$ cat config.mk
export PLATFORM = asap7
export DESIGN_NAME = scoreboard_flat
export DESIGN_NICKNAME = d
export VERILOG_FILES = /design/src/rtl/scoreboard_pkg.sv /design/src/rtl/scoreboard_if.sv /design/src/rtl/scoreboard_entry.sv /design/src/rtl/scoreboard.sv /design/src/flat_wrapper.sv
export SDC_FILE = /design/constraint.sdc
export NUM_CORES = 1
export LEC_CHECK = 0
export BUFFER_PORTS_ARGS = -buffer_cell BUFx3_ASAP7_75t_R
export CAP_MARGIN = 20
export CORE_MARGIN = 1
export CORE_UTILIZATION = 46
export CORNER = BC
export CTS_BUF_LIST = BUFx8_ASAP7_75t_R BUFx16f_ASAP7_75t_R
export DETAILED_ROUTE_END_ITERATION = 8
export PLACE_DENSITY = 0.76
export SKIP_LAST_GASP = 1
export SLEW_MARGIN = 20
export SYNTH_ARGS = -nofsm -noshare
export SYNTH_HDL_FRONTEND = slang
export SYNTH_SLANG_ARGS = --single-unit
export TNS_END_PERCENT = 10
$ cat constraint.sdc
# times in ps, capacitances in fF
create_clock -name clk -period 830 [get_ports clk]
set_clock_uncertainty 5 [all_clocks]
set_input_delay 166 -clock clk [delete_from_list [all_inputs] [get_ports clk]]
set_output_delay 166 -clock clk [all_outputs]
set_load 1 [all_outputs]
$ cat src/rtl/scoreboard_pkg.sv
// rtl/scoreboard_pkg.sv - shared types and constants for the register scoreboard
package scoreboard_pkg;

    localparam int SB_TAG_W    = 3;
    localparam int SB_ALU_LAT  = 1;
    localparam int SB_LOAD_LAT = 2;
    localparam int SB_CNT_W    = $clog2(SB_LOAD_LAT + 1);
    localparam int SB_NREGS    = 32;

    typedef logic [SB_TAG_W-1:0] sb_tag_t;
    typedef logic [SB_CNT_W-1:0] sb_cnt_t;
    typedef logic [4:0]          sb_reg_t;

    typedef struct packed {
        logic    busy;
        logic    is_load;
        sb_cnt_t cnt;
        sb_tag_t tag;
    } sb_entry_t;

    localparam sb_cnt_t SB_ALU_CNT  = sb_cnt_t'(SB_ALU_LAT);
    localparam sb_cnt_t SB_LOAD_CNT = sb_cnt_t'(SB_LOAD_LAT);

    // A source operand only matters when it is actually read and is not x0.
    function automatic logic src_pending(input logic use_rs, input sb_reg_t rs,
                                         input logic [SB_NREGS-1:0] vec);
        return use_rs && (rs != 5'd0) && vec[rs];
    endfunction

endpackage

$ cat src/rtl/scoreboard_if.sv
// rtl/scoreboard_if.sv - issue, writeback, ID-operand and hazard signals of the scoreboard
interface scoreboard_if;
    import scoreboard_pkg::*;

    logic    iss0_fire, iss0_we, iss0_load;
    sb_reg_t iss0_rd;
    logic    iss1_fire, iss1_we, iss1_load;
    sb_reg_t iss1_rd;
    sb_tag_t iss0_tag, iss1_tag;

    logic    wb0_valid, wb1_valid;
    sb_reg_t wb0_rd, wb1_rd;
    sb_tag_t wb0_tag, wb1_tag;

    logic    ex_st_valid;
    sb_reg_t ex_st_rs2;
    logic    flush;

    sb_reg_t id0_rs1, id0_rs2, id0_rd;
    logic    id0_use_rs1, id0_use_rs2, id0_we;
    sb_reg_t id1_rs1, id1_rs2, id1_rd;
    logic    id1_use_rs1, id1_use_rs2, id1_we;

    logic    raw_hazard0, waw_hazard0, war_hazard0, load_use0;
    logic    raw_hazard1, waw_hazard1, war_hazard1, load_use1;

    modport master (
        output iss0_fire, iss0_we, iss0_load, iss0_rd,
        output iss1_fire, iss1_we, iss1_load, iss1_rd,
        output wb0_valid, wb0_rd, wb0_tag, wb1_valid, wb1_rd, wb1_tag,
        output ex_st_valid, ex_st_rs2, flush,
        output id0_rs1, id0_rs2, id0_rd, id0_use_rs1, id0_use_rs2, id0_we,
        output id1_rs1, id1_rs2, id1_rd, id1_use_rs1, id1_use_rs2, id1_we,
        input  iss0_tag, iss1_tag,
        input  raw_hazard0, waw_hazard0, war_hazard0, load_use0,
        input  raw_hazard1, waw_hazard1, war_hazard1, load_use1
    );

    modport slave (
        input  iss0_fire, iss0_we, iss0_load, iss0_rd,
        input  iss1_fire, iss1_we, iss1_load, iss1_rd,
        input  wb0_valid, wb0_rd, wb0_tag, wb1_valid, wb1_rd, wb1_tag,
        input  ex_st_valid, ex_st_rs2, flush,
        input  id0_rs1, id0_rs2, id0_rd, id0_use_rs1, id0_use_rs2, id0_we,
        input  id1_rs1, id1_rs2, id1_rd, id1_use_rs1, id1_use_rs2, id1_we,
        output iss0_tag, iss1_tag,
        output raw_hazard0, waw_hazard0, war_hazard0, load_use0,
        output raw_hazard1, waw_hazard1, war_hazard1, load_use1
    );
endinterface

$ cat src/rtl/scoreboard_entry.sv
// rtl/scoreboard_entry.sv - in-flight producer state for one architectural register
module scoreboard_entry
    import scoreboard_pkg::*;
(
    input  logic    clk,
    input  logic    rst_n,
    input  logic    flush,
    input  logic    iss0_hit,
    input  logic    iss0_load,
    input  sb_tag_t iss0_tag,
    input  logic    iss1_hit,
    input  logic    iss1_load,
    input  sb_tag_t iss1_tag,
    input  logic    wb0_hit,
    input  sb_tag_t wb0_tag,
    input  logic    wb1_hit,
    input  sb_tag_t wb1_tag,
    output logic    pend_alu,
    output logic    pend_load
);

    sb_entry_t entry;
    logic      wb_clr;
    logic      live;

    // Only the writeback of the youngest producer (matching tag) retires the entry.
    assign wb_clr = entry.busy &&
                    ((wb0_hit && (wb0_tag == entry.tag)) ||
                     (wb1_hit && (wb1_tag == entry.tag)));

    // A same-cycle matching writeback already bypasses, so it hides the entry.
    assign live      = entry.busy && !wb_clr && (entry.cnt != '0);
    assign pend_alu  = live && !entry.is_load;
    assign pend_load = live && entry.is_load;

    // Entry update: flush > slot1 issue > slot0 issue > writeback clear > countdown.
    always_ff @(posedge clk or negedge rst_n) begin
        if (!rst_n) begin
            entry <= '0;
        end else if (flush) begin
            entry <= '0;
        end else if (iss1_hit) begin
            entry <= '{busy: 1'b1, is_load: iss1_load,
                       cnt: (iss1_load ? SB_LOAD_CNT : SB_ALU_CNT), tag: iss1_tag};
        end else if (iss0_hit) begin
            entry <= '{busy: 1'b1, is_load: iss0_load,
                       cnt: (iss0_load ? SB_LOAD_CNT : SB_ALU_CNT), tag: iss0_tag};
        end else if (wb_clr) begin
            entry.busy <= 1'b0;
        end else if (entry.busy && (entry.cnt != '0)) begin
            entry.cnt <= entry.cnt - sb_cnt_t'(1);
        end
    end

endmodule

$ cat src/rtl/scoreboard.sv
// rtl/scoreboard.sv - per-register producer tracker driving issue hazards for both ID slots
module scoreboard
    import scoreboard_pkg::*;
(
    input  logic         clk,
    input  logic         rst_n,
    scoreboard_if.slave  sb
);

    sb_tag_t             ctr;
    logic [SB_NREGS-1:0] pend_alu;
    logic [SB_NREGS-1:0] pend_load;
    logic [SB_NREGS-1:0] pend_any;

    assign sb.iss0_tag = ctr;
    assign sb.iss1_tag = ctr + sb_tag_t'(1);

    // Tag counter advances by the number of instructions issued this cycle.
    always_ff @(posedge clk or negedge rst_n) begin
        if (!rst_n) begin
            ctr <= '0;
        end else if (sb.flush) begin
            ctr <= '0;
        end else begin
            ctr <= ctr + sb_tag_t'(sb.iss0_fire) + sb_tag_t'(sb.iss1_fire);
        end
    end

    // x0 is hard-wired and never has a producer in flight.
    assign pend_alu[0]  = 1'b0;
    assign pend_load[0] = 1'b0;

    for (genvar i = 1; i < SB_NREGS; i++) begin : g_ent
        scoreboard_entry u_ent (
            .clk       (clk),
            .rst_n     (rst_n),
            .flush     (sb.flush),
            .iss0_hit  (sb.iss0_fire && sb.iss0_we && (sb.iss0_rd == 5'(i))),
            .iss0_load (sb.iss0_load),
            .iss0_tag  (sb.iss0_tag),
            .iss1_hit  (sb.iss1_fire && sb.iss1_we && (sb.iss1_rd == 5'(i))),
            .iss1_load (sb.iss1_load),
            .iss1_tag  (sb.iss1_tag),
            .wb0_hit   (sb.wb0_valid && (sb.wb0_rd == 5'(i))),
            .wb0_tag   (sb.wb0_tag),
            .wb1_hit   (sb.wb1_valid && (sb.wb1_rd == 5'(i))),
            .wb1_tag   (sb.wb1_tag),
            .pend_alu  (pend_alu[i]),
            .pend_load (pend_load[i])
        );
    end

    assign pend_any = pend_alu | pend_load;

    assign sb.raw_hazard0 = src_pending(sb.id0_use_rs1, sb.id0_rs1, pend_alu) ||
                            src_pending(sb.id0_use_rs2, sb.id0_rs2, pend_alu);
    assign sb.load_use0   = src_pending(sb.id0_use_rs1, sb.id0_rs1, pend_load) ||
                            src_pending(sb.id0_use_rs2, sb.id0_rs2, pend_load);
    assign sb.waw_hazard0 = src_pending(sb.id0_we, sb.id0_rd, pend_any);
    assign sb.war_hazard0 = sb.id0_we && (sb.id0_rd != 5'd0) && sb.ex_st_valid &&
                            (sb.id0_rd == sb.ex_st_rs2);

    assign sb.raw_hazard1 = src_pending(sb.id1_use_rs1, sb.id1_rs1, pend_alu) ||
                            src_pending(sb.id1_use_rs2, sb.id1_rs2, pend_alu);
    assign sb.load_use1   = src_pending(sb.id1_use_rs1, sb.id1_rs1, pend_load) ||
                            src_pending(sb.id1_use_rs2, sb.id1_rs2, pend_load);
    assign sb.waw_hazard1 = src_pending(sb.id1_we, sb.id1_rd, pend_any);
    assign sb.war_hazard1 = sb.id1_we && (sb.id1_rd != 5'd0) && sb.ex_st_valid &&
                            (sb.id1_rd == sb.ex_st_rs2);

endmodule

$ cat src/flat_wrapper.sv
// flat-port wrapper written by rule: the top's interface ports become plain ports
module scoreboard_flat import scoreboard_pkg::*;
  (clk, rst_n, sb_iss0_fire, sb_iss0_we, sb_iss0_load, sb_iss0_rd, sb_iss1_fire, sb_iss1_we, sb_iss1_load, sb_iss1_rd, sb_wb0_valid, sb_wb0_rd, sb_wb0_tag, sb_wb1_valid, sb_wb1_rd, sb_wb1_tag, sb_ex_st_valid, sb_ex_st_rs2, sb_flush, sb_id0_rs1, sb_id0_rs2, sb_id0_rd, sb_id0_use_rs1, sb_id0_use_rs2, sb_id0_we, sb_id1_rs1, sb_id1_rs2, sb_id1_rd, sb_id1_use_rs1, sb_id1_use_rs2, sb_id1_we, sb_iss0_tag, sb_iss1_tag, sb_raw_hazard0, sb_waw_hazard0, sb_war_hazard0, sb_load_use0, sb_raw_hazard1, sb_waw_hazard1, sb_war_hazard1, sb_load_use1);
  scoreboard_if sb_i ();
  input  logic clk;
  input  logic rst_n;
  input wire logic [$bits(sb_i.iss0_fire)-1:0] sb_iss0_fire;
  input wire logic [$bits(sb_i.iss0_we)-1:0] sb_iss0_we;
  input wire logic [$bits(sb_i.iss0_load)-1:0] sb_iss0_load;
  input wire logic [$bits(sb_i.iss0_rd)-1:0] sb_iss0_rd;
  input wire logic [$bits(sb_i.iss1_fire)-1:0] sb_iss1_fire;
  input wire logic [$bits(sb_i.iss1_we)-1:0] sb_iss1_we;
  input wire logic [$bits(sb_i.iss1_load)-1:0] sb_iss1_load;
  input wire logic [$bits(sb_i.iss1_rd)-1:0] sb_iss1_rd;
  input wire logic [$bits(sb_i.wb0_valid)-1:0] sb_wb0_valid;
  input wire logic [$bits(sb_i.wb0_rd)-1:0] sb_wb0_rd;
  input wire logic [$bits(sb_i.wb0_tag)-1:0] sb_wb0_tag;
  input wire logic [$bits(sb_i.wb1_valid)-1:0] sb_wb1_valid;
  input wire logic [$bits(sb_i.wb1_rd)-1:0] sb_wb1_rd;
  input wire logic [$bits(sb_i.wb1_tag)-1:0] sb_wb1_tag;
  input wire logic [$bits(sb_i.ex_st_valid)-1:0] sb_ex_st_valid;
  input wire logic [$bits(sb_i.ex_st_rs2)-1:0] sb_ex_st_rs2;
  input wire logic [$bits(sb_i.flush)-1:0] sb_flush;
  input wire logic [$bits(sb_i.id0_rs1)-1:0] sb_id0_rs1;
  input wire logic [$bits(sb_i.id0_rs2)-1:0] sb_id0_rs2;
  input wire logic [$bits(sb_i.id0_rd)-1:0] sb_id0_rd;
  input wire logic [$bits(sb_i.id0_use_rs1)-1:0] sb_id0_use_rs1;
  input wire logic [$bits(sb_i.id0_use_rs2)-1:0] sb_id0_use_rs2;
  input wire logic [$bits(sb_i.id0_we)-1:0] sb_id0_we;
  input wire logic [$bits(sb_i.id1_rs1)-1:0] sb_id1_rs1;
  input wire logic [$bits(sb_i.id1_rs2)-1:0] sb_id1_rs2;
  input wire logic [$bits(sb_i.id1_rd)-1:0] sb_id1_rd;
  input wire logic [$bits(sb_i.id1_use_rs1)-1:0] sb_id1_use_rs1;
  input wire logic [$bits(sb_i.id1_use_rs2)-1:0] sb_id1_use_rs2;
  input wire logic [$bits(sb_i.id1_we)-1:0] sb_id1_we;
  output wire logic [$bits(sb_i.iss0_tag)-1:0] sb_iss0_tag;
  output wire logic [$bits(sb_i.iss1_tag)-1:0] sb_iss1_tag;
  output wire logic [$bits(sb_i.raw_hazard0)-1:0] sb_raw_hazard0;
  output wire logic [$bits(sb_i.waw_hazard0)-1:0] sb_waw_hazard0;
  output wire logic [$bits(sb_i.war_hazard0)-1:0] sb_war_hazard0;
  output wire logic [$bits(sb_i.load_use0)-1:0] sb_load_use0;
  output wire logic [$bits(sb_i.raw_hazard1)-1:0] sb_raw_hazard1;
  output wire logic [$bits(sb_i.waw_hazard1)-1:0] sb_waw_hazard1;
  output wire logic [$bits(sb_i.war_hazard1)-1:0] sb_war_hazard1;
  output wire logic [$bits(sb_i.load_use1)-1:0] sb_load_use1;
  assign sb_i.iss0_fire = sb_iss0_fire;
  assign sb_i.iss0_we = sb_iss0_we;
  assign sb_i.iss0_load = sb_iss0_load;
  assign sb_i.iss0_rd = sb_iss0_rd;
  assign sb_i.iss1_fire = sb_iss1_fire;
  assign sb_i.iss1_we = sb_iss1_we;
  assign sb_i.iss1_load = sb_iss1_load;
  assign sb_i.iss1_rd = sb_iss1_rd;
  assign sb_i.wb0_valid = sb_wb0_valid;
  assign sb_i.wb0_rd = sb_wb0_rd;
  assign sb_i.wb0_tag = sb_wb0_tag;
  assign sb_i.wb1_valid = sb_wb1_valid;
  assign sb_i.wb1_rd = sb_wb1_rd;
  assign sb_i.wb1_tag = sb_wb1_tag;
  assign sb_i.ex_st_valid = sb_ex_st_valid;
  assign sb_i.ex_st_rs2 = sb_ex_st_rs2;
  assign sb_i.flush = sb_flush;
  assign sb_i.id0_rs1 = sb_id0_rs1;
  assign sb_i.id0_rs2 = sb_id0_rs2;
  assign sb_i.id0_rd = sb_id0_rd;
  assign sb_i.id0_use_rs1 = sb_id0_use_rs1;
  assign sb_i.id0_use_rs2 = sb_id0_use_rs2;
  assign sb_i.id0_we = sb_id0_we;
  assign sb_i.id1_rs1 = sb_id1_rs1;
  assign sb_i.id1_rs2 = sb_id1_rs2;
  assign sb_i.id1_rd = sb_id1_rd;
  assign sb_i.id1_use_rs1 = sb_id1_use_rs1;
  assign sb_i.id1_use_rs2 = sb_id1_use_rs2;
  assign sb_i.id1_we = sb_id1_we;
  assign sb_iss0_tag = sb_i.iss0_tag;
  assign sb_iss1_tag = sb_i.iss1_tag;
  assign sb_raw_hazard0 = sb_i.raw_hazard0;
  assign sb_waw_hazard0 = sb_i.waw_hazard0;
  assign sb_war_hazard0 = sb_i.war_hazard0;
  assign sb_load_use0 = sb_i.load_use0;
  assign sb_raw_hazard1 = sb_i.raw_hazard1;
  assign sb_waw_hazard1 = sb_i.waw_hazard1;
  assign sb_war_hazard1 = sb_i.war_hazard1;
  assign sb_load_use1 = sb_i.load_use1;
  scoreboard u_core (.clk(clk), .rst_n(rst_n), .sb(sb_i));
endmodule
$ cat asap7_excerpts/config.mk
# Excerpt of asap7/config.mk
# The design's config.mk overrides what is set with ?=.
export DONT_USE_CELLS          = *x1p*_ASAP7* *xp*_ASAP7*
export DONT_USE_CELLS          += SDF* ICG*
export PLACE_DENSITY ?= 0.60
export MIN_ROUTING_LAYER       ?= M2
export MIN_CLK_ROUTING_LAYER   ?= M4
export MAX_ROUTING_LAYER       ?= M7
$ cat asap7_excerpts/tech.lef
# Excerpt of asap7/lef/asap7_tech_1x_201209.lef
LAYER M1
  TYPE ROUTING ;
  DIRECTION VERTICAL ;
  PITCH 0.036 ;
  WIDTH 0.018 ;
END M1
LAYER M2
  TYPE ROUTING ;
  DIRECTION HORIZONTAL ;
  WIDTH 0.018 ;
  PITCH 0.045 0.036 ;
END M2
LAYER M3
  TYPE ROUTING ;
  DIRECTION VERTICAL ;
  PITCH 0.036 ;
  WIDTH 0.018 ;
END M3
LAYER M4
  TYPE ROUTING ;
  DIRECTION HORIZONTAL ;
  PITCH 0.048 ;
  WIDTH 0.024 ;
END M4
LAYER M5
  TYPE ROUTING ;
  DIRECTION VERTICAL ;
  PITCH 0.048 ;
  WIDTH 0.024 ;
END M5
LAYER M6
  TYPE ROUTING ;
  DIRECTION HORIZONTAL ;
  PITCH 0.064 ;
  WIDTH 0.032 ;
END M6
LAYER M7
  TYPE ROUTING ;
  DIRECTION VERTICAL ;
  PITCH 0.064 ;
  WIDTH 0.032 ;
  TYPE ROUTING ;
  DIRECTION VERTICAL ;
END M7
# Excerpt of asap7/lef/asap7sc7p5t_28_R_1x_220121a.lef
SITE asap7sc7p5t
  CLASS CORE ;
  SIZE 0.054 BY 0.270 ;
END asap7sc7p5t
$ cat asap7_excerpts/setRC.tcl
# Excerpt of asap7/setRC.tcl
# kohm/um and fF/um, for estimates until the routed wires are extracted.
set_layer_rc -layer M2 -resistance 4.62311E-02 -capacitance 1.84542E-01
set_layer_rc -layer M3 -resistance 3.63251E-02 -capacitance 1.53955E-01
set_layer_rc -layer M4 -resistance 2.03083E-02 -capacitance 1.89434E-01
set_layer_rc -layer M5 -resistance 1.93005E-02 -capacitance 1.71593E-01
set_layer_rc -layer M6 -resistance 1.18619E-02 -capacitance 1.76146E-01
set_layer_rc -layer M7 -resistance 1.25311E-02 -capacitance 1.47030E-01
set_wire_rc -signal -resistance 3.23151E-02 -capacitance 1.73323E-01
set_wire_rc -clock -resistance 5.13971E-02 -capacitance 1.44549E-01
$ cat asap7_excerpts/cells.lib
/* Parts of the Liberty data used for synthesis and timing (excerpt, values as in the source).
   Cells: for some kinds of gate, the type with the most instances after synthesis of run 1. It also
   covers part of the worst setup path after synthesis of run 1. Some of that path's arcs have their
   delay table, with only the index points near the path's slews and loads. Of an arc's conditions,
   only those that set its delay on the path are kept. Units and nominal conditions, the same in
   each file, are given once. Other cells, attributes and tables are omitted. */
/* asap7/lib/NLDM/asap7sc7p5t_AO_RVT_FF_nldm_211120.lib.gz */
library (asap7sc7p5t_AO_RVT_FF_nldm_211120) {
  delay_model : table_lookup;
  capacitive_load_unit (1,ff);
  leakage_power_unit : "1pW";
  time_unit : "1ps";
  voltage_unit : "1V";
  nom_temperature : 0;
  nom_voltage : 0.77;
  operating_conditions (PVT_0P77V_0C) {
    process : 1;
    temperature : 0;
    voltage : 0.77;
  }
  lu_table_template (delay_template_7x7_x1) {
    variable_1 : input_net_transition;
    variable_2 : total_output_net_capacitance;
  }
  cell (AO21x1_ASAP7_75t_R) {
    area : 0.08748;
    leakage_power () {
      value : 82.0151;
    }
    pin (Y) {
      direction : output;
      function : "(A1 * A2) + (B)";
      max_capacitance : 46.08;
    }
    pin (A1) {
      direction : input;
      capacitance : 0.620008;
      rise_capacitance : 0.620008;
      fall_capacitance : 0.611597;
    }
    pin (A2) {
      direction : input;
      capacitance : 0.634173;
      rise_capacitance : 0.634173;
      fall_capacitance : 0.634001;
    }
    pin (B) {
      direction : input;
      capacitance : 0.634463;
      rise_capacitance : 0.626818;
      fall_capacitance : 0.634463;
    }
  }
  cell (AO221x1_ASAP7_75t_R) {
    area : 0.1458;
    pin (Y) {
      direction : output;
      function : "(A1 * A2) + (B1 * B2) + (C)";
      max_capacitance : 46.08;
      timing () {
        related_pin : "A2";
        timing_sense : positive_unate;
        timing_type : combinational;
        when : "(A1 * !B1 * !B2 * !C)";
        cell_rise (delay_template_7x7_x1) {
          index_1 ("10, 20");
          index_2 ("1.44, 2.88");
          values ( \
            "23.2567, 27.6454", \
            "25.187, 29.551" \
          );
        }
      }
    }
    pin (A1) {
      direction : input;
      capacitance : 0.524398;
      rise_capacitance : 0.51688;
      fall_capacitance : 0.524398;
    }
    pin (A2) {
      direction : input;
      capacitance : 0.490212;
      rise_capacitance : 0.487368;
      fall_capacitance : 0.490212;
    }
    pin (B1) {
      direction : input;
      capacitance : 0.570435;
      rise_capacitance : 0.570421;
      fall_capacitance : 0.570435;
    }
    pin (B2) {
      direction : input;
      capacitance : 0.537586;
      rise_capacitance : 0.537586;
      fall_capacitance : 0.532511;
    }
    pin (C) {
      direction : input;
      capacitance : 0.534412;
      rise_capacitance : 0.526688;
      fall_capacitance : 0.534412;
    }
  }
}
/* asap7/lib/NLDM/asap7sc7p5t_INVBUF_RVT_FF_nldm_220122.lib.gz */
library (asap7sc7p5t_INVBUF_RVT_FF_nldm_211120) {
  lu_table_template (delay_template_7x7_x1) {
    variable_1 : input_net_transition;
    variable_2 : total_output_net_capacitance;
  }
  cell (BUFx12f_ASAP7_75t_R) {
    area : 0.26244;
    pin (Y) {
      direction : output;
      function : "A";
      max_capacitance : 368.64;
      timing () {
        related_pin : "A";
        timing_sense : positive_unate;
        timing_type : combinational;
        cell_rise (delay_template_7x7_x1) {
          index_1 ("10, 20");
          index_2 ("11.52, 23.04");
          values ( \
            "15.1454, 18.3575", \
            "17.655, 20.8807" \
          );
        }
      }
    }
    pin (A) {
      direction : input;
      capacitance : 2.60175;
      rise_capacitance : 2.60175;
      fall_capacitance : 2.59691;
    }
  }
}
/* asap7/lib/NLDM/asap7sc7p5t_OA_RVT_FF_nldm_211120.lib.gz */
library (asap7sc7p5t_OA_RVT_FF_nldm_211120) {
  lu_table_template (delay_template_7x7_x1) {
    variable_1 : input_net_transition;
    variable_2 : total_output_net_capacitance;
  }
  cell (OA211x2_ASAP7_75t_R) {
    area : 0.11664;
    pin (Y) {
      direction : output;
      function : "(A1 * B * C) + (A2 * B * C)";
      max_capacitance : 92.16;
      timing () {
        related_pin : "B";
        timing_sense : positive_unate;
        timing_type : combinational;
        when : "(A1 * A2 * C)";
        cell_fall (delay_template_7x7_x1) {
          index_1 ("5, 10");
          index_2 ("1.44, 2.88, 5.76");
          values ( \
            "25.5709, 28.4498, 33.0229", \
            "27.1545, 30.0301, 34.6137" \
          );
        }
      }
    }
    pin (A1) {
      direction : input;
      capacitance : 0.541166;
      rise_capacitance : 0.536639;
      fall_capacitance : 0.541166;
    }
    pin (A2) {
      direction : input;
      capacitance : 0.570419;
      rise_capacitance : 0.570067;
      fall_capacitance : 0.570419;
    }
    pin (B) {
      direction : input;
      capacitance : 0.437017;
      rise_capacitance : 0.437017;
      fall_capacitance : 0.430291;
    }
    pin (C) {
      direction : input;
      capacitance : 0.447261;
      rise_capacitance : 0.447261;
      fall_capacitance : 0.439142;
    }
  }
}
/* asap7/lib/NLDM/asap7sc7p5t_SIMPLE_RVT_FF_nldm_211120.lib.gz */
library (asap7sc7p5t_SIMPLE_RVT_FF_nldm_250407) {
  lu_table_template (delay_template_7x7) {
    variable_1 : input_net_transition;
    variable_2 : total_output_net_capacitance;
  }
  cell (AND2x2_ASAP7_75t_R) {
    area : 0.08748;
    pin (Y) {
      direction : output;
      function : "(A * B)";
      max_capacitance : 92.16;
      timing () {
        related_pin : "B";
        timing_sense : positive_unate;
        timing_type : combinational;
        cell_fall (delay_template_7x7) {
          index_1 ("5, 10, 20");
          index_2 ("1.44, 2.88");
          values ( \
            "13.9294, 16.1726", \
            "15.5715, 17.8149", \
            "18.7696, 20.9977" \
          );
        }
      }
    }
    pin (A) {
      direction : input;
      capacitance : 0.565527;
      rise_capacitance : 0.565527;
      fall_capacitance : 0.554236;
    }
    pin (B) {
      direction : input;
      capacitance : 0.577011;
      rise_capacitance : 0.576139;
      fall_capacitance : 0.577011;
    }
  }
  cell (AND3x1_ASAP7_75t_R) {
    area : 0.08748;
    cell_leakage_power : 64.4823;
    leakage_power () {
      value : 64.4823;
    }
    pin (Y) {
      direction : output;
      function : "(A * B * C)";
      max_capacitance : 46.08;
    }
    pin (A) {
      direction : input;
      capacitance : 0.653322;
      rise_capacitance : 0.652422;
      fall_capacitance : 0.653322;
    }
    pin (B) {
      direction : input;
      capacitance : 0.612447;
      rise_capacitance : 0.612447;
      fall_capacitance : 0.601276;
    }
    pin (C) {
      direction : input;
      capacitance : 0.645417;
      rise_capacitance : 0.645417;
      fall_capacitance : 0.633478;
    }
  }
  cell (OR4x1_ASAP7_75t_R) {
    area : 0.10206;
    pin (Y) {
      direction : output;
      function : "(A) + (B) + (C) + (D)";
      max_capacitance : 46.08;
      timing () {
        related_pin : "D";
        timing_sense : positive_unate;
        timing_type : combinational;
        cell_fall (delay_template_7x7) {
          index_1 ("5, 10, 20");
          index_2 ("0.72, 1.44");
          values ( \
            "25.4774, 28.3551", \
            "26.2724, 29.148", \
            "27.7786, 30.6621" \
          );
        }
      }
    }
    pin (A) {
      direction : input;
      capacitance : 0.65693;
      rise_capacitance : 0.65693;
      fall_capacitance : 0.65538;
    }
    pin (B) {
      direction : input;
      capacitance : 0.613645;
      rise_capacitance : 0.602144;
      fall_capacitance : 0.613645;
    }
    pin (C) {
      direction : input;
      capacitance : 0.612334;
      rise_capacitance : 0.599666;
      fall_capacitance : 0.612334;
    }
    pin (D) {
      direction : input;
      capacitance : 0.630443;
      rise_capacitance : 0.61667;
      fall_capacitance : 0.630443;
    }
  }
}
/* asap7/lib/NLDM/asap7sc7p5t_SEQ_RVT_FF_nldm_220123.lib */
library (asap7sc7p5t_SEQ_RVT_FF_nldm_220123) {
  cell (DFFASRHQNx1_ASAP7_75t_R) {
    area : 0.37908;
    leakage_power () {
      value : 190.671;
    }
    pin (QN) {
      direction : output;
      function : "IQN";
      max_capacitance : 46.08;
    }
    pin (CLK) {
      direction : input;
      capacitance : 0.503152;
      rise_capacitance : 0.503152;
      fall_capacitance : 0.502958;
    }
    pin (D) {
      direction : input;
      capacitance : 0.623429;
      rise_capacitance : 0.623429;
      fall_capacitance : 0.620511;
    }
    pin (RESETN) {
      direction : input;
      capacitance : 0.802909;
      rise_capacitance : 0.802909;
      fall_capacitance : 0.800303;
    }
    pin (SETN) {
      direction : input;
      capacitance : 1.16446;
      rise_capacitance : 1.16211;
      fall_capacitance : 1.16446;
    }
    ff (IQN,IQNN) {
      clear : "!SETN";
      clocked_on : "CLK";
      next_state : "!D";
      preset : "!RESETN";
    }
  }
}
# Yosys cells after proc, flatten, opt, wreduce, memory -nomap -nowiden
# Cells that the tools add are included.
# Widths: inputs -> output; s select.
dict set report classes {
  n_eq_ne 219
  addsub 34
  muxes 302
  n_bitwise 1
  n_lt_le_gt_ge 6
  n_reduce_logical 652
}
# op n
set ops {}
lappend ops {{$mux 7} 62}
lappend ops {{$logic_and 1x1->1} 394}
lappend ops {{$eq 5x5->1 const B} 64}
lappend ops {{$reduce_bool 4->1} 62}
lappend ops {{$mux 2} 95}
lappend ops {{$eq 3x3->1} 62}
lappend ops {{$eq 5x4->1 const B} 32}
lappend ops {{$ne 4x4->1 const B} 31}
lappend ops {{$mux 1} 103}
lappend ops {{$mux 3} 32}
lappend ops {{$reduce_bool 3->1} 31}
lappend ops {{$eq 5x3->1 const B} 16}
lappend ops {{$logic_not 1->1} 62}
lappend ops {{$reduce_and 2->1} 31}
lappend ops {{$reduce_bool 2->1} 31}
lappend ops {{$sub 2x1->2 const B} 31}
lappend ops {{$bmux 1 s5} 10}
lappend ops {{$eq 5x2->1 const B} 8}
lappend ops {{$lt 5x6->1 const B} 6}
lappend ops {{$logic_or 1x1->1} 35}
lappend ops {{$or 32x32->32} 1}
lappend ops {{$reduce_bool 5->1} 6}
lappend ops {{$eq 5x1->1 const B} 4}
lappend ops {{$eq 5x5->1} 2}
lappend ops {{2 further kinds} 3}
dict set report totals {
  inputBits 79
  ff_bits 220
  elab_cells 1339
  output_inout_bits 14
}

# Logic depth before layout (Yosys ltp)
# Gate-level depths: netlist of run 1.
dict set report depth {
  ltp_word 13
  depth_mapped 13
  mapped_depth_nobuf 9
}

# By module
# From an unflattened synthesis of run 1, not the netlist that was laid out.
dict set report unflattened {
  hier_cells 2518
  area_unflattened_um2 311.385
}
# mod area_each_um2 n_inst cells_each seq_area_each_um2
set modules_own_cells {}
lappend modules_own_cells {scoreboard_entry 7.567 31 55 2.654}
lappend modules_own_cells {scoreboard 76.807 1 813 1.137}

# Worst setup path after synthesis of run 1
# OpenSTA, ideal clock, no wires.
dict set report synth_timing {
  path_type {input to output}
  startpoint {input port sb_wb1_tag[2]}
  endpoint {output port sb_waw_hazard1}
  path_buffers 3
  setup_slack_ps 261.5
  t_arrival_ps 397.5
  stages 12
  required_time_ps 659.0
  path_cell_list {BUFx6f > BUFx12f > OR2x2 > AND5x1 > AO221x1 > AOI21x1 > BUFx3 > AND3x1 > OR4x1 > AND2x2 > AO221x1 > OA211x2}
}
dict set report synth_via {
  elab_chain_cells 12
  elab_cells_between_ends 283
  classes_between {eq/ne: 31; mux: 2; bitwise: 1; reduce/logical: 249}
}
# element line_no
set synth_lines {}
lappend synth_lines {{from (decl)} flat_wrapper.sv:20} ;# input wire logic [$bits(sb_i.wb1_tag)-1:0] sb_wb1_tag;
lappend synth_lines {{$eq 3x3->1} scoreboard_entry.sv:29} ;# (wb1_hit && (wb1_tag == entry.tag)));
lappend synth_lines {{$logic_and 1x1->1} scoreboard_entry.sv:29}
lappend synth_lines {{$logic_or 1x1->1} scoreboard_entry.sv:28} ;# ((wb0_hit && (wb0_tag == entry.tag)) ||
lappend synth_lines {{$logic_and 1x1->1} scoreboard_entry.sv:27} ;# assign wb_clr = entry.busy &&
lappend synth_lines {{$logic_not 1->1} scoreboard_entry.sv:32} ;# assign live = entry.busy && !wb_clr && (entry.cnt != '0);
lappend synth_lines {{$logic_and 1x1->1 (2 in a row)} scoreboard_entry.sv:32}
lappend synth_lines {{$logic_and 1x1->1 (on tied branches)} {scoreboard_entry.sv:33, scoreboard_entry.sv:34}}
lappend synth_lines {{$or 32x32->32 (*)} scoreboard.sv:53} ;# assign pend_any = pend_alu | pend_load;
lappend synth_lines {{$bmux 1 s5 (*)} scoreboard_pkg.sv:27} ;# return use_rs && (rs != 5'd0) && vec[rs];
lappend synth_lines {{$mux 1 (implied by the code) (*)} scoreboard_pkg.sv:27}
lappend synth_lines {{$logic_and 1x1->1 (*)} scoreboard_pkg.sv:27}
lappend synth_lines {{to (decl)} flat_wrapper.sv:43} ;# output wire logic [$bits(sb_i.waw_hazard1)-1:0] sb_waw_hazard1;
# Every way passes the cells marked *; elsewhere a longest branch is shown, timed or not. The select of a mux whose other input is x is not followed.

# Worst setup path in the final report of run 1
dict set report layout_timing {
  startpoint {input port sb_wb0_tag[0]}
  endpoint {output port sb_raw_hazard0}
}
dict set report layout_via {
  elab_chain_cells 12
  elab_cells_between_ends 255
  classes_between {eq/ne: 31; mux: 4; reduce/logical: 220}
}
# element line_no
set layout_lines {}
lappend layout_lines {{from (decl)} flat_wrapper.sv:17} ;# input wire logic [$bits(sb_i.wb0_tag)-1:0] sb_wb0_tag;
lappend layout_lines {{$eq 3x3->1} scoreboard_entry.sv:28}
lappend layout_lines {{$logic_and 1x1->1} scoreboard_entry.sv:28}
lappend layout_lines {{$logic_or 1x1->1} scoreboard_entry.sv:28}
lappend layout_lines {{$logic_and 1x1->1} scoreboard_entry.sv:27}
lappend layout_lines {{$logic_not 1->1} scoreboard_entry.sv:32}
lappend layout_lines {{$logic_and 1x1->1 (2 in a row)} scoreboard_entry.sv:32}
lappend layout_lines {{$logic_and 1x1->1} scoreboard_entry.sv:33} ;# assign pend_alu = live && !entry.is_load;
lappend layout_lines {{$bmux 1 s5} scoreboard_pkg.sv:27}
lappend layout_lines {{$mux 1 (implied by the code)} scoreboard_pkg.sv:27}
lappend layout_lines {{$logic_and 1x1->1} scoreboard_pkg.sv:27}
lappend layout_lines {{$logic_or 1x1->1 (*)} scoreboard.sv:55} ;# assign sb.raw_hazard0 = src_pending(sb.id0_use_rs1, sb.id0_rs1, pend_alu) ||
lappend layout_lines {{to (decl)} flat_wrapper.sv:38} ;# output wire logic [$bits(sb_i.raw_hazard0)-1:0] sb_raw_hazard0;
# Marked as above.

# Cells and area after synthesis of run 1, for the excerpt's cell types
# lib_cell n area_um2
set synth_cell_usage {}
lappend synth_cell_usage {DFFASRHQNx1 220 83.398}
lappend synth_cell_usage {AND3x1 188 16.446}
lappend synth_cell_usage {AND2x2 180 15.746}
lappend synth_cell_usage {AO21x1 176 15.396}
lappend synth_cell_usage {OA211x2 81 9.448}
lappend synth_cell_usage {OR4x1 55 5.613}
lappend synth_cell_usage {AO221x1 45 6.561}
lappend synth_cell_usage {BUFx12f 3 0.787}
lappend synth_cell_usage {{other types (46)} 1531 156.837}
lappend synth_cell_usage {{all cells} 2479 310.233}

# Cell delays on the worst setup path before layout of run 1
# OpenSTA, ideal clock, no wires.
dict set report synth_launch {
  path_type {input to output}
  input_arrival_ps 166.0
}
# lib_cell arc edges input_slew_ps fanout output_load_fF arc_delay_ps t_out_ps
set synth_arcs {}
lappend synth_arcs {BUFx6f {A -> Y} {rise -> rise} 0.0 7 10.49 13.7 179.7}
lappend synth_arcs {BUFx12f {A -> Y} {rise -> rise} 13.8 10 14.21 16.9 196.6}
lappend synth_arcs {OR2x2 {B -> Y} {rise -> rise} 12.1 1 0.52 14.1 210.7}
lappend synth_arcs {AND5x1 {D -> Y} {rise -> rise} 6.1 1 0.49 28.5 239.2}
lappend synth_arcs {AO221x1 {A2 -> Y} {rise -> rise} 11.0 2 2.46 26.6 265.8}
lappend synth_arcs {AOI21x1 {B -> Y} {rise -> fall} 19.6 4 2.43 12.5 278.3}
lappend synth_arcs {BUFx3 {A -> Y} {fall -> fall} 18.4 10 6.04 20.9 299.2}
lappend synth_arcs {AND3x1 {C -> Y} {fall -> fall} 13.4 1 0.63 13.8 313.1}
lappend synth_arcs {OR4x1 {D -> Y} {fall -> fall} 6.0 1 0.58 25.1 338.1}
lappend synth_arcs {AND2x2 {B -> Y} {fall -> fall} 9.2 1 0.49 13.8 351.9}
lappend synth_arcs {AO221x1 {A2 -> Y} {fall -> fall} 5.1 1 0.43 20.1 372.0}
lappend synth_arcs {OA211x2 {B -> Y} {fall -> fall} 7.4 1 1.00 25.5 397.5}
dict set report synth_path_end {
  t_arrival_ps 397.5
  required_time_ps 659.0
  setup_slack_ps 261.5
}

==> flow_summary_export.csv, run 1 <==
group,metric,value,unit
timing,min_period,696,ps
placed_design,placedInstanceArea,321,µm²
timing,period_share,83.8,%
critical_path,cpPeakStageDelay,47,ps
logic_synthesis,synth_most_common_cell,"DFFASRHQNx1",
clock_network,worstSkewPairLatency,67,ps
pwr,p_total,834,µW
layout,diodes,0,
logic_synthesis,synthCells,2479,
drt,routed_via_density,9.57,
die,rows,95,
logic_synthesis,avgSynthCellArea,0.125,µm²
critical_path,cp.required,659,ps
global_route,grtUsageTotal,14.8,%
placed_design,pre_cts_ws,160,ps
critical_path,path_class,"primary input to output pin",
drt,wl,10.2,mm
logic_synthesis,seq_area_frac_synth,26.9,%
layout,final_nets,2718,
clock_network,numCtsBuffers,15,
drt,drt_first_iter_violations,952,
layout,drive_gt1_share,29.4,%
logic_synthesis,synth.area.top_cells,"DFFASRHQNx1 27%, AND3x1 5.3%, XOR2x2 5.1%, AND2x2 5.1%, AO21x1 5.0%",
placed_design,port_buffers,92,
global_route,first_global_vias,23500,
worst_hold_path,worstHoldPathType,"flop to flop",
timing,fmax,1.44,GHz
logic_synthesis,yosysWarningCount,1,
timing,grt_setup_unrepaired,"no",
global_route,grt_pass1_wl,14.4,mm
clock_network,cts_num_sinks,220,
die,die_height,28.0,µm
critical_path,crit_fanout,38,
placed_design,gp_congestion,0.700,
die,pin_count,93,
drt,avgRoutedWirePerCell,3.53,µm
die,dieWidth,28.0,µm
outcome,status,"completed",
die,die_area,782,µm²
logic_synthesis,synth_area,310,µm²
critical_path,path_cells,"BUFx3 > XOR2x2 > AND5x1 > AO32x1 > AOI211x1 > AND3x1 > OR4x1 > OA211x2 > OR3x1 > AO22x2 > BUFx3",
layout,design_area,327,µm²
critical_path,slowest_stage,"XOR2x2",
clock_network,cts.clk_slew.worst_paths,13,ps
critical_path,crit_top_cell,"BUFx3",
clock_network,clock-root-buffer,"BUFx8",
timing,finalHoldViolCount,0,
die,core,665,µm²
timing,drv_slew,0,
flow_run,drv_cap,0,
pwr,max-vdd-ir-drop,2.48,mV
clock_network,htreeDepth,1,
timing,slew_headroom,28.8,%
logic_synthesis,postSynthRegisterBits,220,
clock_network,cts_resized,0,
drt,drc,0,
global_route,grt_max_degree,98,
pwr,p_leak,0.193,µW
pwr,p_per_area,2550,nW/µm²
timing,tightest_slew,228,ps
drt,vias,27600,
clock_network,holdBufCountCts,0,
die,initial_core_util,46.7,%
critical_path,worstPathArrival,525,ps
logic_synthesis,yosys.cell_types.count,54,
drt,drt-pass1-iter-count,5,
logic_synthesis,synthArstFlopShare,100,%
global_route,grt_remaining_overflow,0,
logic_synthesis,yosys.area.top_type,"DFFASRHQNx1",
critical_path,endpoint_kind,"output pin",
clock_network,cts_tree,"built",
logic_synthesis,synthTopCellsByCount,"220 x DFFASRHQNx1, 188 x AND3x1, 180 x AND2x2",
layout,syn_to_final_growth,5.38,%
logic_synthesis,synth_top_area_share,26.9,%
logic_synthesis,synth-main-ff-cell,"DFFASRHQNx1",
timing,finalWorstSetupSlack,134,ps
timing,finalSetupTns,0,ps
clock_network,postCtsSetupBuffers,0,
placed_design,dp_hpwl,7.23,mm
clock_network,clockBufferDepth,3,
drt,postRouteAntennaNets,0,
timing,finalSetupViolCount,0,
critical_path,start_kind,"primary input",
## final timing paths
kind	depth (start not counted)	to	start	slack (ps)
max	11	sb_raw_hazard0	sb_wb0_tag[0]	134
min	1	u_core.g_ent[22].u_ent.entry[4]	u_core.g_ent[22].u_ent.entry[4]	38
max reg2reg	4	u_core.g_ent[11].u_ent.entry[2]	u_core.sb.iss0_tag[2]	513
min reg2reg	1	u_core.g_ent[22].u_ent.entry[4]	u_core.g_ent[22].u_ent.entry[4]	38
max in group asynchronous	3	u_core.g_ent[24].u_ent.entry[3]	rst_n	576
min in group asynchronous	1	u_core.g_ent[8].u_ent.entry[0]	rst_n	101
## layer usage
metal / wire, µm / GRT usage, % / up-vias / part of all wire, %
M5: 551 / 4.27 / 48 / 5.4
M1: - / - / 8994 / -
M3: 4930 / 30.9 / 3404 / 48
M4: 1920 / 5.96 / 532 / 19
M6: 55 / 0.189 / 2 / 0.54
M2: 2730 / 31.2 / 14600 / 27
M7: 5 / 0.0638 / - / 0.049
## registers in the layout, summed over array words and instances (netlist names)
register                  cells
u_core.sb.iss0_tag            3
u_core.g_ent.u_ent.entry    217
## per-stage QoR
step	std cells	utilization [%]	hold WS, ps
2_1_floorplan	2698	-	35.6
3_3_place_gp	2858	48.3	37.3
3_5_place_dp	2858	48.3	37.7
4_1_cts	2884	49.1	38.5
5_1_grt	2885	49.2	41.9
6_report	2885	49.2	38.0
## worst max-delay path: cells and delay by family
family / cells / cell delay (ps)
AOI/OAI and AO/OA: 4 / 108
and+or+nand+nor: 4 / 107
buffers and inverters: 2 / 57
xor gates and xnor gates: 1 / 47
## cell type report
cell class	instances	area, µm²
fill	3258	338
multi-input combinational	1919	205
sequential	220	83.4
tie	220	9.62
timing repair buffer	99	9.14
inverter	163	7.14
tap	238	6.94
clock buffer	16	4.55
clock inverter	10	1.11
## kinds of logic after synthesis
group / count (synthesis) / synth area share [%]
AOI/OAI and AO/OA: 692 / 25.6
xor gates and xnor gates: 168 / 8.78
adders and majority gates: 1 / 0.0658
buffers and inverters: 339 / 7.02
DFF: 220 / 26.9
other: 1 / 0.0141
and+or+nand+nor: 1058 / 31.6
## cells in the final DEF (no fill, tap or decap), types with 17 or more instances in the layout
cell type	count
OA211x2	81
XNOR2x2	48
AOI211x1	20
AO221x1	45
AND5x1	39
AO32x1	52
OR2x2	54
OR4x1	55
TIEHIx1	220
NOR2x1	170
AOI21x1	67
INVx1	162
AND4x1	64
AO21x1	176
OR5x1	17
AND2x2	180
OR3x1	108
XOR2x2	99
NAND2x1	156
OAI21x1	36
OA21x2	141
AND3x1	188
BUFx3	93
DFFASRHQNx1	220
## where the power goes
| group | internal [µW] | total, µW | switching [µW] |
|---|---|---|---|
| registers | 230 | 240 | 9.13 |
| logic | 107 | 268 | 160 |
| clock network | 162 | 327 | 164 |
No activity file was read; power rests on OpenSTA's default activity.
==> run 2, diff against run 1 <==
- clock period: 830 -> 710 ps (I/O delays scaled with it)
==> run 2 against run 1 <==
Net effect:
- sequential power is 18% higher
- final area grew 0.13%
- power is 18% higher
- worst hold slack gained 0.64 ps
- combinational power grew 15%
- setup slack got worse by 52 ps
- sequential share of layout area hardly changed
- clock power rose by 19%
- wire length grew 0.25%
- critical path type unchanged
- critical endpoint unchanged
- highest routed layer unchanged
==> flow_summary_export.csv, run 2 (synthesis results as in run 1) <==
group,metric,value,unit
flow_run,drv_cap,0,
drt,drc,0,
timing,min_period,627,ps
drt,postRouteAntennaNets,0,
clock_network,htreeDepth,1,
pwr,p_per_area,3000,nW/µm²
global_route,first_global_vias,23400,
die,rows,95,
timing,period_share,88.4,%
critical_path,path_class,"primary input to output pin",
layout,largest_register_ffs,217,
drt,wl,10.2,mm
worst_hold_path,worstHoldPathType,"flop to flop",
worst_hold_path,hold-path-endpoint,"u_core.g_ent[22].u_ent.entry[4]",
timing,finalHoldViolCount,0,
clock_network,cts.clk_slew.worst_paths,12,ps
global_route,grtUsageTotal,14.8,%
critical_path,r2r_cells,4,
drt,avgRoutedWirePerCell,3.54,µm
timing,drv_slew,0,
die,pin_count,93,
placed_design,gp_congestion,0.694,
layout,diodes,0,
timing,finalSetupViolCount,0,
critical_path,r2r_start,"u_core.sb.iss0_tag[0]",
clock_network,postCtsSetupBuffers,0,
timing,fmax,1.59,GHz
critical_path,reg2reg_to,"u_core.g_ent[2].u_ent.entry[1]",
layout,drive_gt1_share,29.5,%
timing,slew_headroom,3.04,%
die,dieWidth,28.0,µm
worst_hold_path,hp-start,"u_core.g_ent[22].u_ent.entry[4]",
critical_path,crit_top_cell,"BUFx3",
layout,syn_to_final_growth,5.51,%
placed_design,pre_cts_ws,99.4,ps
timing,finalWorstSetupSlack,82.6,ps
outcome,status,"completed",
clock_network,worstSkewPairLatency,66,ps
drt,routed_via_density,9.51,
die,die_height,28.0,µm
global_route,grt_pass1_wl,14.4,mm
drt,drt_first_iter_violations,944,
critical_path,r2r_slack,302,ps
die,die_area,782,µm²
critical_path,path_cells,"BUFx3 > XOR2x2 > AND5x1 > AO32x1 > AOI211x1 > AND3x1 > OR4x1 > OA211x2 > OR3x1 > AO22x2 > BUFx3",
die,initial_core_util,46.7,%
layout,final_nets,2724,
timing,grt_setup_unrepaired,"no",
global_route,grt_max_degree,118,
clock_network,clockBufferDepth,3,
timing,tightest_slew,310,ps
clock_network,cts_resized,0,
clock_network,holdBufCountCts,0,
placed_design,dp_hpwl,7.42,mm
critical_path,worstPathArrival,480,ps
pwr,max-vdd-ir-drop,2.17,mV
global_route,grt_remaining_overflow,0,
placed_design,port_buffers,92,
drt,vias,27500,
pwr,p_leak,0.193,µW
critical_path,slowest_stage,"XOR2x2",
clock_network,numCtsBuffers,15,
timing,holdWs,38.6,ps
drt,drt-pass1-iter-count,6,
die,core,665,µm²
clock_network,clock-root-buffer,"BUFx8",
critical_path,cpPeakStageDelay,44,ps
critical_path,endpoint_kind,"output pin",
critical_path,start_kind,"primary input",
clock_network,cts_num_sinks,220,
timing,finalSetupTns,0,ps
layout,final_cell_mix,"220 x DFFASRHQNx1, 220 x TIEHIx1, 188 x AND3x1, 180 x AND2x2, 176 x AO21x1",
clock_network,cts_tree,"built",
critical_path,crit_fanout,33,
worst_hold_path,hold_path_depth,1,
layout,top_register,"u_core.g_ent.u_ent.entry",
critical_path,cp.required,563,ps
==> run 2: cell count changes in the layout (fill, tap and decap cells not counted) <==
cell | before | now
BUFx8 | 4 | 7
INVx4 | 0 | 2
BUFx16f | 13 | 12
BUFx6f | 4 | 3
INVx3 | 5 | 0
CKINVDCx11 | 1 | 0
CKINVDCx5p33 | 0 | 1
BUFx3 | 93 | 101
INVx5 | 1 | 0
==> run 2: final cells by class <==
class	count	area, µm²
Clock inverter	6	0.758
Clock buffer	19	5.07
Timing Repair Buffer	105	9.37
Sequential cell	220	83.4
Inverter	163	7.14
Multi-Input combinational cell	1919	205
Tie cell	220	9.62
Tap cell	238	6.94
Fill cell	3354	338
==> run 2: worst max-delay path by stage <==
| stage | startpoint | to | slack [ps] | cells past startpoint |
|---|---|---|---|---|
| final | sb_wb0_tag[0] | sb_raw_hazard0 | 83 | 11 |
| after detailed placement | sb_wb0_tag[0] | sb_raw_hazard0 | 99 | 11 |
| after global placement | sb_wb0_tag[0] | sb_raw_hazard0 | 100 | 11 |
| after CTS | sb_wb0_tag[0] | sb_raw_hazard0 | 98 | 11 |
| after floorplan | sb_wb1_tag[2] | sb_waw_hazard1 | 190 | 12 |
| after global routing | sb_wb0_tag[0] | sb_raw_hazard0 | 79 | 11 |
==> run 2: critical path, delay by kind of cell <==
family          cells  cell delay, ps
simple gates        4             104
xor+xnor            1              44
compound gates      4             108
buf+inv             2              52
==> run 2: layer usage <==
layer / part of all wire, % / routed length (µm) / GRT usage (%)
M7: 0.14 / 14 / 0.213
M6: 0.40 / 41 / 0.110
M5: 5.4 / 550 / 4.68
M4: 18 / 1850 / 4.85
M3: 49 / 4960 / 30.7
M2: 27 / 2800 / 32.0
==> run 2: power by group <==
part	switching [µW]	internal (µW)	total (µW)
combinational	183	125	308
clock	186	204	390
sequential	13.9	269	283
==> run 2: metrics by stage <==
stage	instances	area, µm²	power, µW	util [%]
global placement	2865	322	586	48.4
global route	2890	327	998	49.2
floorplan	2698	320	526	-
finish	2890	327	981	49.2
CTS	2890	327	971	49.2
detailed placement	2865	322	589	48.4
